### config.mk
export PLATFORM = ihp-sg13g2
export DESIGN_NAME = axis_decimator
export DESIGN_NICKNAME = d
export VERILOG_FILES = /design/src/rtl/axis_decimator.sv
export SDC_FILE = /design/constraint.sdc
export NUM_CORES = 1
export LEC_CHECK = 0
export ABC_AREA = 1
export BUFFER_PORTS_ARGS = -buffer_cell sg13g2_buf_2
export CORE_MARGIN = 20
export CORE_UTILIZATION = 61
export DETAILED_ROUTE_END_ITERATION = 12
export HOLD_SLACK_MARGIN = 0.1
export PLACE_DENSITY = 0.86
export SLEW_MARGIN = 20
export SYNTH_ARGS = -nofsm -noshare
export SYNTH_HDL_FRONTEND = slang
export SYNTH_SLANG_ARGS = --single-unit
### constraint.sdc
create_clock -name aclk -period 3.69 [get_ports aclk]
set_input_delay 0.738 -clock aclk [delete_from_list [all_inputs] [get_ports aclk]]
set_output_delay 0.738 -clock aclk [all_outputs]
set_load 0.02 [all_outputs]
### src/rtl/axis_decimator.sv
`default_nettype none
// ============================================================================
//  Module   : axis_decimator
//  Purpose  : AXI-Stream block-averaging decimator (mean of 2^R samples),
//             with one-cycle pass-through when disabled.
//  Revision : 1.0 - initial release
// ============================================================================
module axis_decimator #(
   parameter int AXIS_TDATA_WIDTH = 16,
   parameter int MAX_LOG2_RATE    = 8
) (
   input  logic                        aclk,
   input  logic                        aresetn,
   input  logic                        enable,
   input  logic [3:0]                  log2_rate,
   input  logic                        S_AXIS_tvalid,
   input  logic [AXIS_TDATA_WIDTH-1:0] S_AXIS_tdata,
   output logic                        S_AXIS_tready,
   input  logic                        M_AXIS_tready,
   output logic                        M_AXIS_tvalid,
   output logic [AXIS_TDATA_WIDTH-1:0] M_AXIS_tdata
);

   localparam int c_ACC_W = AXIS_TDATA_WIDTH + MAX_LOG2_RATE;
   localparam int c_CNT_W = MAX_LOG2_RATE + 1;

   logic signed [c_ACC_W-1:0]          acc_q, acc_d;
   logic [c_CNT_W-1:0]                 cnt_q, cnt_d;
   logic [3:0]                         rate_q, rate_d;
   logic [AXIS_TDATA_WIDTH-1:0]        out_data_q, out_data_d;
   logic                               out_valid_q, out_valid_d;

   logic [3:0]                         eff_rate;
   logic [3:0]                         rate_use;
   logic [c_CNT_W-1:0]                 cnt_last;
   logic signed [c_ACC_W-1:0]          base;
   logic signed [c_ACC_W-1:0]          sum;
   logic [AXIS_TDATA_WIDTH-1:0]        mean;
   logic                               block_start;
   logic                               block_done;
   logic                               accept;
   logic                               xfer;

   assign S_AXIS_tready = aresetn & (~out_valid_q | M_AXIS_tready);
   assign M_AXIS_tvalid = out_valid_q;
   assign M_AXIS_tdata  = out_data_q;

   assign accept = S_AXIS_tvalid & S_AXIS_tready;
   assign xfer   = out_valid_q & M_AXIS_tready;

   assign eff_rate    = !enable ? 4'd0 :
                        (int'(log2_rate) > MAX_LOG2_RATE) ? 4'(MAX_LOG2_RATE) : log2_rate;
   assign block_start = (cnt_q == '0);
   // The rate is latched at block start so mid-block changes apply to the next block.
   assign rate_use    = block_start ? eff_rate : rate_q;
   assign cnt_last    = (c_CNT_W'(1) << rate_use) - c_CNT_W'(1);
   assign block_done  = (cnt_q == cnt_last);
   assign base        = block_start ? '0 : acc_q;
   assign sum         = base + {{MAX_LOG2_RATE{S_AXIS_tdata[AXIS_TDATA_WIDTH-1]}}, S_AXIS_tdata};
   assign mean        = AXIS_TDATA_WIDTH'(sum >>> rate_use);

   always_comb begin
      acc_d       = acc_q;
      cnt_d       = cnt_q;
      rate_d      = rate_q;
      out_data_d  = out_data_q;
      out_valid_d = out_valid_q;

      if (xfer) begin
         out_valid_d = 1'b0;
      end

      if (accept) begin
         if (block_start) begin
            rate_d = eff_rate;
         end
         if (block_done) begin
            out_data_d  = mean;
            out_valid_d = 1'b1;
            cnt_d       = '0;
         end else begin
            acc_d = sum;
            cnt_d = cnt_q + c_CNT_W'(1);
         end
      end
   end

   always_ff @(posedge aclk or negedge aresetn) begin
      if (!aresetn) begin
         acc_q       <= '0;
         cnt_q       <= '0;
         rate_q      <= '0;
         out_data_q  <= '0;
         out_valid_q <= 1'b0;
      end else begin
         acc_q       <= acc_d;
         cnt_q       <= cnt_d;
         rate_q      <= rate_d;
         out_data_q  <= out_data_d;
         out_valid_q <= out_valid_d;
      end
   end

endmodule
`default_nettype wire

==> results.md, run 1 <==
- Status: completed
- Cells after Synth: approximately 640
- Commonest cells post-synth: nand2_1, nor2_1, inv_1
- Critical-path top delay cell: dfrbpq_1
- CTS root buf: buf_4
- CP delay by family, top: simple AND/OR/NAND/NOR gates
- Worst path arrival time: approximately 3200 ps
- Fillers: approximately 700
- Syn Nets: between 600 and 700
- Lkg Pwr: 289.0 nW
- Iteration-0 DRC Markers: about 370
- Area leader, netlist: dfrbpq_1
- Clk Latency, worst-skew pair: between 200 and 250 ps
- Register share of total power: 40.6%
- CP required: around 3800 ps
- Clock sink count: between 50 and 60
- Top Ports: 43
- Largest net degree at the start of global routing: 9
- Final nets: roughly 740
- CORE AREA: roughly 13000 µm²
- Vias in the first global route: between 4k and 5k
- P_sw: between 1 and 1.5 mW
- FF+latch count, synth: 54
- Via count: 4445
- Die area: 24010 µm²
- HPWL Detailed: roughly 12000 µm
- Hold WC Path Type: reg -> reg
- I/O Buffers: 42
- Post-Layout Cell Count: about 710
- Fmax: roughly 0.32 GHz
- Net Sw Frac: ~40%
- Tcrit/Tclk final: a little over four fifths
- Slew HR: roughly nine tenths
- First-pass GRT wire length: roughly 25000 µm
- CTS tree: built
- Int Pwr: roughly 1.6 mW
- Slew Limit Fails: 0
- Yosys top cell area share: between 30 and 40%
- Clock-pin slew of the registers on the worst-case setup and hold paths: roughly 50 ps
- Sequential cell area: about 2600 µm²
- Number of placed instances, taps included: roughly 700
- RePlAce Congestion: 0.4932
- Share of cells above drive strength 1: 14.99%
- Syn avg cell area: between 10 and 15 µm²
- Measured slew at the worst slew-check pin: 276.8 ps
- Yosys warning count: 1
- Setup TNS: 0 ps
- Crit path capture type: register
- # H-tree levels: 3
- # Taps: 0
- DRT antenna net count: 0
- DR pass1 iterations: 4
- Mapped Area: 8061 µm²
- RSZ-0062 raised after global routing: no
- Vias per Instance: between 6 and 7
- GRT Overall Usage: 8.807%
- Die Ht: 155.0 µm
- GRT Residual Overflow: 0
- Most frequent CP cell: nand2_2
- Yosys cell types: 35
- CP bufs+invs: 2
- Setup bufs post-CTS: 0
- Most common cell in the netlist: nand2_1
- Die width: 155.0 µm
- # rows: 29
- Initial Util: roughly 64%
- Antenna cells: 0
- Gate power share: about half
- Clock Skew: ~13 ps
- Max VDD drop: 4.750 mV
- Final hold violations: 0
- Initial antenna violation count: 0
- Area of the multi-input gates: approximately 4600 µm²
- CTS Buf Count: 9
- Largest stage delay, worst path: between 200 and 250 ps
- DRC viols: 0
- Seq/Total Area, Yosys: approximately 33%
- PwrDens: about 310 nW/µm²
- Max_cap viols: 0
- CP Launch Type: register
- Main flop type after synthesis: dfrbpq_1
- CTS Buffer Depth: 2
- Max-fanout violation count: 0
- Clk pwr share: under 10%
- Total Wirelength: roughly 15000 µm
- Crit Path Max Fanout: 7
- Critical path class: reg -> reg
- Post_cts resized: 0
- Routed len/inst: 21.18 µm
- CTS Hold Bufs: 0
- # setup viols final: 0
- Synthesis-to-layout area growth: 5.469%
- Final worst path period need: 3123 ps
- Synth area leaders: dfrbpq_1, nand2_1, nor2_1
## worst paths after layout
check | from | end | slack (ps) | depth (start not counted)
min in group asynchronous | aresetn | cnt_q[4] | 740 | 1
min reg2reg | M_AXIS_tdata[2] | M_AXIS_tdata[2] | 290 | 2
max | cnt_q[1] | M_AXIS_tdata[13] | 570 | 34
max reg2reg | cnt_q[1] | M_AXIS_tdata[13] | 570 | 34
max in group asynchronous | aresetn | acc_q[23] | 2000 | 5
min | M_AXIS_tdata[2] | M_AXIS_tdata[2] | 290 | 2
## worst reg2reg max path, delay by kind of cell, from the launching register on
kind / cells / stage delay [ps]
AOI/OAI and AO/OA: 1 / 130
DFF: 1 / 230
and+or+nand+nor: 31 / 2350
buffers and inverters: 2 / 300
## logic make-up (layout without fill, tap and decap cells)
logic type | count (synthesis) | count (layout) | synth area share (%)
xor+xnor | 33 | 33 | 5.942
buf+inv | 104 | 175 | 10.58
compound gates | 129 | 129 | 15.66
mux | 6 | 6 | 1.350
simple gates | 317 | 317 | 33.65
flops | 54 | 54 | 32.82
## power groups by stage
| stage | Combinational (mW) | Sequential, mW | Clock (mW) |
|---|---|---|---|
| final | 1.36 | 1.08 | 0.221 |
| after global routing | 1.52 | 1.09 | 0.245 |
| after CTS | 1.35 | 1.08 | 0.227 |
| after detailed placement | 1.34 | 1.09 | 0 |
| after global placement | 1.29 | 1.08 | 0 |
| after floorplan | 1.10 | 1.07 | 0 |
## sequential cells by signal, indices dropped and copies added (netlist names)
register	count
acc_q	24
M_AXIS_tvalid	1
M_AXIS_tdata	16
cnt_q	9
rate_q	4
## layout by cell type (no fill, tap or decap), types with 9 or more instances in the layout
cell type,instances
dfrbpq_1,54
nand2_2,33
nor3_1,16
buf_1,46
nand2_1,87
inv_1,75
buf_4,9
nand3_1,55
buf_2,42
nand2b_1,10
a21oi_1,56
xnor2_1,25
o21ai_1,49
nor2_1,79
## metal layers
metal / global-route usage, % / wire length, µm / part of all wire [%] / vias up
Metal5: 0 / 39 / 0.26 / -
Metal4: 0.1927 / 957 / 6.3 / 6
Metal3: 12.28 / 5954 / 39 / 185
Metal2: 24.28 / 8169 / 54 / 1971
Metal1: - / - / - / 2283
## through the flow
stage	worst slack [ps]	cell area [µm²]	hold WS [ps]	power (mW)	util (%)
after floorplan	801.6	8061	277.0	2.167	-
after global placement	535.9	8361	280.9	2.369	66.48
after detailed placement	403.6	8361	282.4	2.428	66.48
after CTS	598.5	8502	297.0	2.652	67.61
after global routing	266.3	8502	314.4	2.857	67.61
final	567.1	8502	291.4	2.659	67.61
## cell type report
cell class                 instances  area share, %
clock buffer                       9          1.536
inverter                          76          5.143
clock inverter                     2         0.1280
multi-input combinational        485          53.67
timing repair buffer              88          8.408
sequential                        54          31.11
No activity file was read; power rests on OpenSTA's default activity.
==> run 2, diff against run 1 <==
--- a/config.mk
+++ b/config.mk
@@ -8,10 +8,10 @@
 export ABC_AREA = 1
 export BUFFER_PORTS_ARGS = -buffer_cell sg13g2_buf_2
 export CORE_MARGIN = 20
-export CORE_UTILIZATION = 61
+export CORE_UTILIZATION = 55
 export DETAILED_ROUTE_END_ITERATION = 12
 export HOLD_SLACK_MARGIN = 0.1
-export PLACE_DENSITY = 0.86
+export PLACE_DENSITY = 0.82
 export SLEW_MARGIN = 20
 export SYNTH_ARGS = -nofsm -noshare
 export SYNTH_HDL_FRONTEND = slang
==> constraint.sdc (replaced) <==
create_clock -name aclk -period 2.56 [get_ports aclk]
set_input_delay 0.512 -clock aclk [delete_from_list [all_inputs] [get_ports aclk]]
set_output_delay 0.512 -clock aclk [all_outputs]
set_load 0.02 [all_outputs]
==> results.md, run 2 (same netlist as run 1, synthesis figures left out) <==
- Via count: 5080 (+14%)
- Reg2reg end: M_AXIS_tdata[4]
- DRT antenna net count: 0 (unchanged)
- Worst path arrival time: 3020 ps (-220 ps)
- Share of cells above drive strength 1: 21.28% (+6.3 points)
- Initial Util: 57.10% (-7.0 points)
- I/O Buffers: 42 (unchanged)
- CTS Hold Bufs: 0 (unchanged)
- GRT Overall Usage: 9.189% (+0.38 points)
- CTS tree: built
- Tcrit/Tclk final: 113.4% (+29 points)
- HPWL Detailed: 12770 µm (+3.0%)
- WHS Endpoint: M_AXIS_tdata[2]
- # H-tree levels: 3 (unchanged)
- Top reg by flops: acc_q
- Crit Path Max Fanout: 6 (-1)
- Final setup margin: -341.8 ps (-909.0 ps)
- Hold WC Path Type: reg -> reg
- Critical path class: reg -> reg
- Fillers: 705 (+1.4%)
- Hold Path Depth: 2 (unchanged)
- Setup TNS: -4721 ps (-4721 ps)
- Critical-path top delay cell: o21ai_1
- Max_cap viols: 0 (unchanged)
- Max VDD drop: 13.00 mV (+170%)
- Vias in the first global route: 4869 (+13%)
- RePlAce Congestion: 0.4982 (+1.0%)
- Synthesis-to-layout area growth: 23.25%
- Routed len/inst: 20.67 µm (-2.4%)
- Failing checks: setup timing
- CTS Buf Count: 9 (unchanged)
- Top Ports: 43 (unchanged)
- CORE AREA: 14120 µm² (+12%)
- Final worst path period need: 2902 ps (-221.0 ps)
- DP Area: 8987 µm² (+7.5%)
- Hold slack: 292.8 ps (+1.316 ps)
- Die area: 25940 µm² (+8.0%)
- Clk Latency, worst-skew pair: 240 ps (about the same)
- Slew Limit Fails: 0 (unchanged)
- Commonest non-fill, non-tap cell in the layout: buf_1
- Clock Skew: 9.101 ps (-4.381 ps)
- PwrDens: 451.9 nW/µm² (+44%)
- CP required: 2670 ps (-1140 ps)
- # rows: 31 (+6.9%)
- Die width: 161.1 µm (+3.9%)
- Status: finished with violations
- Measured slew at the worst slew-check pin: 245.0 ps (-31.79 ps)
- Final nets: 885 (+20%)
- Final core occ: 70.38% (+2.8 points)
- First-pass GRT wire length: 28350 µm (+12%)
- Clock sink count: 54 (unchanged)
- GRT Residual Overflow: 0 (unchanged)
- Design Power: 4.490 mW (+69%)
- Fmax: 0.3446 GHz (+7.6%)
- Iteration-0 DRC Markers: 413 (+11%)
- DR pass1 iterations: 4 (unchanged)
- Largest net degree at the start of global routing: 9 (unchanged)
- Total Wirelength: 17770 µm (+18%)
- Lkg Pwr: 319.2 nW (+10%)
- Design area: 9936 µm² (+17%)
- Hold_sp: M_AXIS_tdata[2]
- CTS root buf: buf_4
- CTS Buffer Depth: 2 (unchanged)
- CP Launch Type: register
- DRC viols: 0 (unchanged)
- Antenna cells: 0 (unchanged)
- Final hold violations: 0 (unchanged)
- Max-fanout violation count: 0 (unchanged)
- Crit path capture type: register
- Slew HR: 90.23% (+1.3 points)
- R2R Setup Slk: -340 ps (-910 ps)
- Clock-pin slew of the registers on the worst-case setup and hold paths: 50 ps (about the same)
- RSZ-0062 raised after global routing: yes
- Commonest non-fill, non-tap cells in the layout: buf_1, nand2_1, inv_1, nor2_1, nand3_1
- Most frequent CP cell: nand2_2
- Vias per Instance: 5.907 (-5.1%)
- FF-to-FF Start: cnt_q[0]
- FF-to-FF path depth: 35 (+2.9%)
- Largest stage delay, worst path: 230 ps (about the same)
- Die Ht: 161.1 µm (+3.9%)
- # Taps: 0 (unchanged)
- # setup viols final: 19 (+19)
- Initial antenna violation count: 0 (unchanged)
- Largest register FFs: 24 (unchanged)
## run 2: cell count changes in the layout (fill, tap and decap cells not counted), sizes merged
cell	before	now
buf	97	243
## run 2: routing by layer
| layer | vias up | wire length (µm) | global-route usage, % |
|---|---|---|---|
| Metal1 | 2575 | - | - |
| Metal2 | 2279 | 9806 | 25.16 |
| Metal3 | 226 | 6734 | 12.59 |
| Metal4 | 0 | 1233 | 0.6311 |
| Metal5 | - | 0 | 0 |
## run 2: worst max path at each step
stage / from / slack (ps) / endpoint
floorplan: S_AXIS_tdata[0] / -90 / M_AXIS_tdata[13]
global placement: S_AXIS_tdata[0] / -220 / M_AXIS_tdata[9]
detailed placement: S_AXIS_tdata[0] / -340 / M_AXIS_tdata[14]
CTS: cnt_q[1] / -180 / M_AXIS_tdata[9]
global route: cnt_q[0] / -590 / M_AXIS_tdata[4]
finish: cnt_q[0] / -340 / M_AXIS_tdata[4]
## run 2: critical path: cells and delay by family, from the launching register on
| kind | cells | cell delay [ps] |
|---|---|---|
| DFF | 1 | 200 |
| and+or+nand+nor | 26 | 1670 |
| AOI/OAI and AO/OA | 6 | 570 |
| buffers and inverters | 2 | 190 |
| xor gates and xnor gates | 1 | 120 |
## run 2: repair_timing
| action | 4_1_cts | 5_1_grt |
|---|---|---|
| pin swaps | 20 | 46 |
| setup endpoints to repair | 15 | 50 |
| resized for setup | 24 | 42 |
| setup buffers | 61 | 34 |
## run 2: layout make-up
| cell class | instances | area [µm²] | share of cell area [%] |
|---|---|---|---|
| flip-flops and latches | 54 | 2654 | 26.72 |
| clock inverters | 2 | 10.89 | 0.1096 |
| clock buffers | 9 | 130.6 | 1.315 |
| repair buffers | 234 | 1920 | 19.32 |
| inverters | 76 | 444.5 | 4.474 |
| multi-input cells | 485 | 4776 | 48.06 |
## run 2: where the power goes
group	internal (mW)	switching, mW
Sequential	1.45	0.0947
Combinational	1.10	1.53
Clock	0.132	0.187
Total	2.68	1.81
## run 2: per-stage QoR
step           worst slack (ps)  cells
2_1_floorplan            -91.96    643
3_3_place_gp             -218.7    778
3_5_place_dp             -341.9    778
4_1_cts                  -184.8    850
5_1_grt                  -585.1    860
6_report                 -341.8    860
==> run 3, diff against run 2 <==
--- a/config.mk
+++ b/config.mk
@@ -8,10 +8,11 @@
 export ABC_AREA = 1
 export BUFFER_PORTS_ARGS = -buffer_cell sg13g2_buf_2
 export CORE_MARGIN = 20
-export CORE_UTILIZATION = 55
+export CORE_UTILIZATION = 56
+export CTS_BUF_LIST = sg13g2_buf_4 sg13g2_buf_8
 export DETAILED_ROUTE_END_ITERATION = 12
 export HOLD_SLACK_MARGIN = 0.1
-export PLACE_DENSITY = 0.82
+export PLACE_DENSITY = 0.83
 export SLEW_MARGIN = 20
 export SYNTH_ARGS = -nofsm -noshare
 export SYNTH_HDL_FRONTEND = slang
==> constraint.sdc (replaced) <==
create_clock -name aclk -period 2.56 [get_ports aclk]
set_input_delay 0.512 -clock aclk [delete_from_list [all_inputs] [get_ports aclk]]
set_output_delay 0.512 -clock aclk [all_outputs]
set_load 0.01 [all_outputs]
==> results.md, run 3 (same netlist as run 1, synthesis figures left out) <==
- DR pass1 iterations: 4 (unchanged)
- Worst path arrival time: 2920 ps (-100 ps)
- First-pass GRT wire length: 27960 µm (-1.4%)
- Final worst path period need: 2803 ps (-98.63 ps)
- Commonest non-fill, non-tap cell in the layout: buf_1
- CORE AREA: 14010 µm² (-0.80%)
- GRT Overall Usage: 9.021% (-0.17 points)
- Largest stage delay, worst path: 200 ps (-30 ps)
- Max-fanout violation count: 0 (unchanged)
- Die Ht: 160.0 µm (-0.67%)
- Final hold violations: 0 (unchanged)
- PwrDens: 456.0 nW/µm² (+0.92%)
- DRT antenna net count: 0 (unchanged)
- Failing checks: setup timing
- Clock Skew: 11.05 ps (+1.950 ps)
- Via count: 5009 (-1.4%)
- Hold WC Path Type: reg -> reg
- Final nets: 875 (-1.1%)
- Max_cap viols: 0 (unchanged)
- I/O Buffers: 42 (unchanged)
- CP Launch Type: register
- Max VDD drop: 11.85 mV (-8.9%)
- Sequential cell area: 2651 µm² (-0.14%)
- CP required: 2680 ps (about the same)
- Clock-pin slew of the registers on the worst-case setup and hold paths: 60 ps (about the same)
- RePlAce Congestion: 0.4973 (-0.18%)
- # rows: 31 (unchanged)
- CTS Buffer Depth: 2 (unchanged)
- Clock sink count: 54 (unchanged)
- Lkg Pwr: 321.5 nW (+0.73%)
- Clk Latency, worst-skew pair: 240 ps (about the same)
- Area of the multi-input gates: 4734 µm² (-0.87%)
- Top Ports: 43 (unchanged)
- Largest net degree at the start of global routing: 9 (unchanged)
- Critical path class: reg -> reg
- GRT Residual Overflow: 0 (unchanged)
- Largest register FFs: 24 (unchanged)
- Fillers: 711 (+0.85%)
- CTS Buf Count: 9 (unchanged)
- Antenna cells: 0 (unchanged)
- Hold slack: 293.3 ps (+0.4960 ps)
- Total Wirelength: 17460 µm (-1.8%)
- CTS root buf: buf_4
- Most frequent CP cell: nand2_2
- Slew Limit Fails: 0 (unchanged)
- DRC viols: 0 (unchanged)
- Status: finished with violations
- Tcrit/Tclk final: 109.5% (-3.9 points)
- HPWL Detailed: 13090 µm (+2.6%)
- Design Power: 4.438 mW (-1.2%)
- CTS Hold Bufs: 0 (unchanged)
- # setup viols final: 17 (-2)
- Synthesis-to-layout area growth: 20.71%
- Vias per Instance: 5.893 (-0.24%)
- Post-Layout Cell Count: 850 (-1.2%)
- RSZ-0062 raised after global routing: yes
- Share of cells above drive strength 1: 19.53% (-1.7 points)
- Crit path capture type: register
- Commonest non-fill, non-tap cells in the layout: buf_1, inv_1, nor2_1, nand2_1, nand3_1
- Measured slew at the worst slew-check pin: 260.5 ps (+15.51 ps)
- Routed len/inst: 20.54 µm (-0.62%)
- Die width: 160.0 µm (-0.67%)
- Initial antenna violation count: 0 (unchanged)
- CTS tree: built
- Crit Path Max Fanout: 5 (-1)
- Top reg by flops: acc_q
- Iteration-0 DRC Markers: 396 (-4.1%)
- # Taps: 0 (unchanged)
- Final core occ: 69.48% (-0.90 points)
- # H-tree levels: 3 (unchanged)
- Fmax: 0.3567 GHz (+3.5%)
- Die area: 25590 µm² (-1.3%)
- Slew HR: 89.61% (-0.62 points)
- Number of placed instances, taps included: 786 (+1.0%)
- Critical-path top delay cell: dfrbpq_2
- Initial Util: 57.56% (+0.46 points)
- Vias in the first global route: 4665 (-4.2%)
- Final setup margin: -243.2 ps (+98.63 ps)
[run 3: cell count changes in the layout (fill, tap and decap cells not counted), moves of 3 or more]
cell / before / now
a21oi_1: 39 / 44
a21oi_2: 20 / 15
buf_1: 170 / 166
buf_8: 5 / 0
nor2_1: 69 / 72
nor2_2: 18 / 15
[run 3: path summary, 6_finish.rpt]
path                                       from               end  slack [ps]  cells past startpoint
worst min-delay path            M_AXIS_tdata[4]   M_AXIS_tdata[4]         290                      2
worst max-delay path                   cnt_q[7]  M_AXIS_tdata[12]        -240                     34
worst max register to register         cnt_q[7]  M_AXIS_tdata[12]        -240                     34
min in group asynchronous               aresetn          cnt_q[6]         480                      1
max in group asynchronous               aresetn         acc_q[14]        1280                      4
worst min register to register  M_AXIS_tdata[4]   M_AXIS_tdata[4]         290                      2
[run 3: layer usage]
metal / wire [µm] / track usage [%] / vias to the layer above
Metal5: 15 / 0 / -
Metal2: 9523 / 24.69 / 2218
Metal4: 1176 / 0.1412 / 2
Metal1: - / - / 2562
Metal3: 6744 / 12.73 / 227
[run 3: layout make-up]
cell class / instances / share of cell area (%)
Multi-Input combinational cell: 485 / 48.65
Sequential cell: 54 / 27.24
Timing Repair Buffer: 224 / 18.12
Inverter: 76 / 4.531
Clock buffer: 9 / 1.343
Clock inverter: 2 / 0.1119
[run 3: where the power goes]
group          internal, mW  switching (mW)  total, mW
sequential             1.44          0.0943       1.54
combinational          1.08            1.49       2.57
clock                 0.133           0.198      0.331
total                  2.65            1.79       4.44
[run 3: through the flow]
step | setup slack [ps] | TNS, ps | area (µm²)
floorplan | -91.96 | -490.0 | 8085
global placement | -202.2 | -2521 | 9025
detailed placement | -321.7 | -4072 | 9025
CTS | -156.9 | -1580 | 9555
global route | -522.5 | -11680 | 9731
finish | -243.2 | -2932 | 9731
[run 3: timing repair]
item,CTS,global route
setup buffers,46,20
setup endpoints to repair,18,50
pin swaps,22,30
resized for setup,12,31
[run 3: critical path: cells and delay by family, from the launching register on]
kind	cells	cell delay, ps
flops	1	200
simple gates	31	2170
compound gates	2	210
buf+inv	1	90
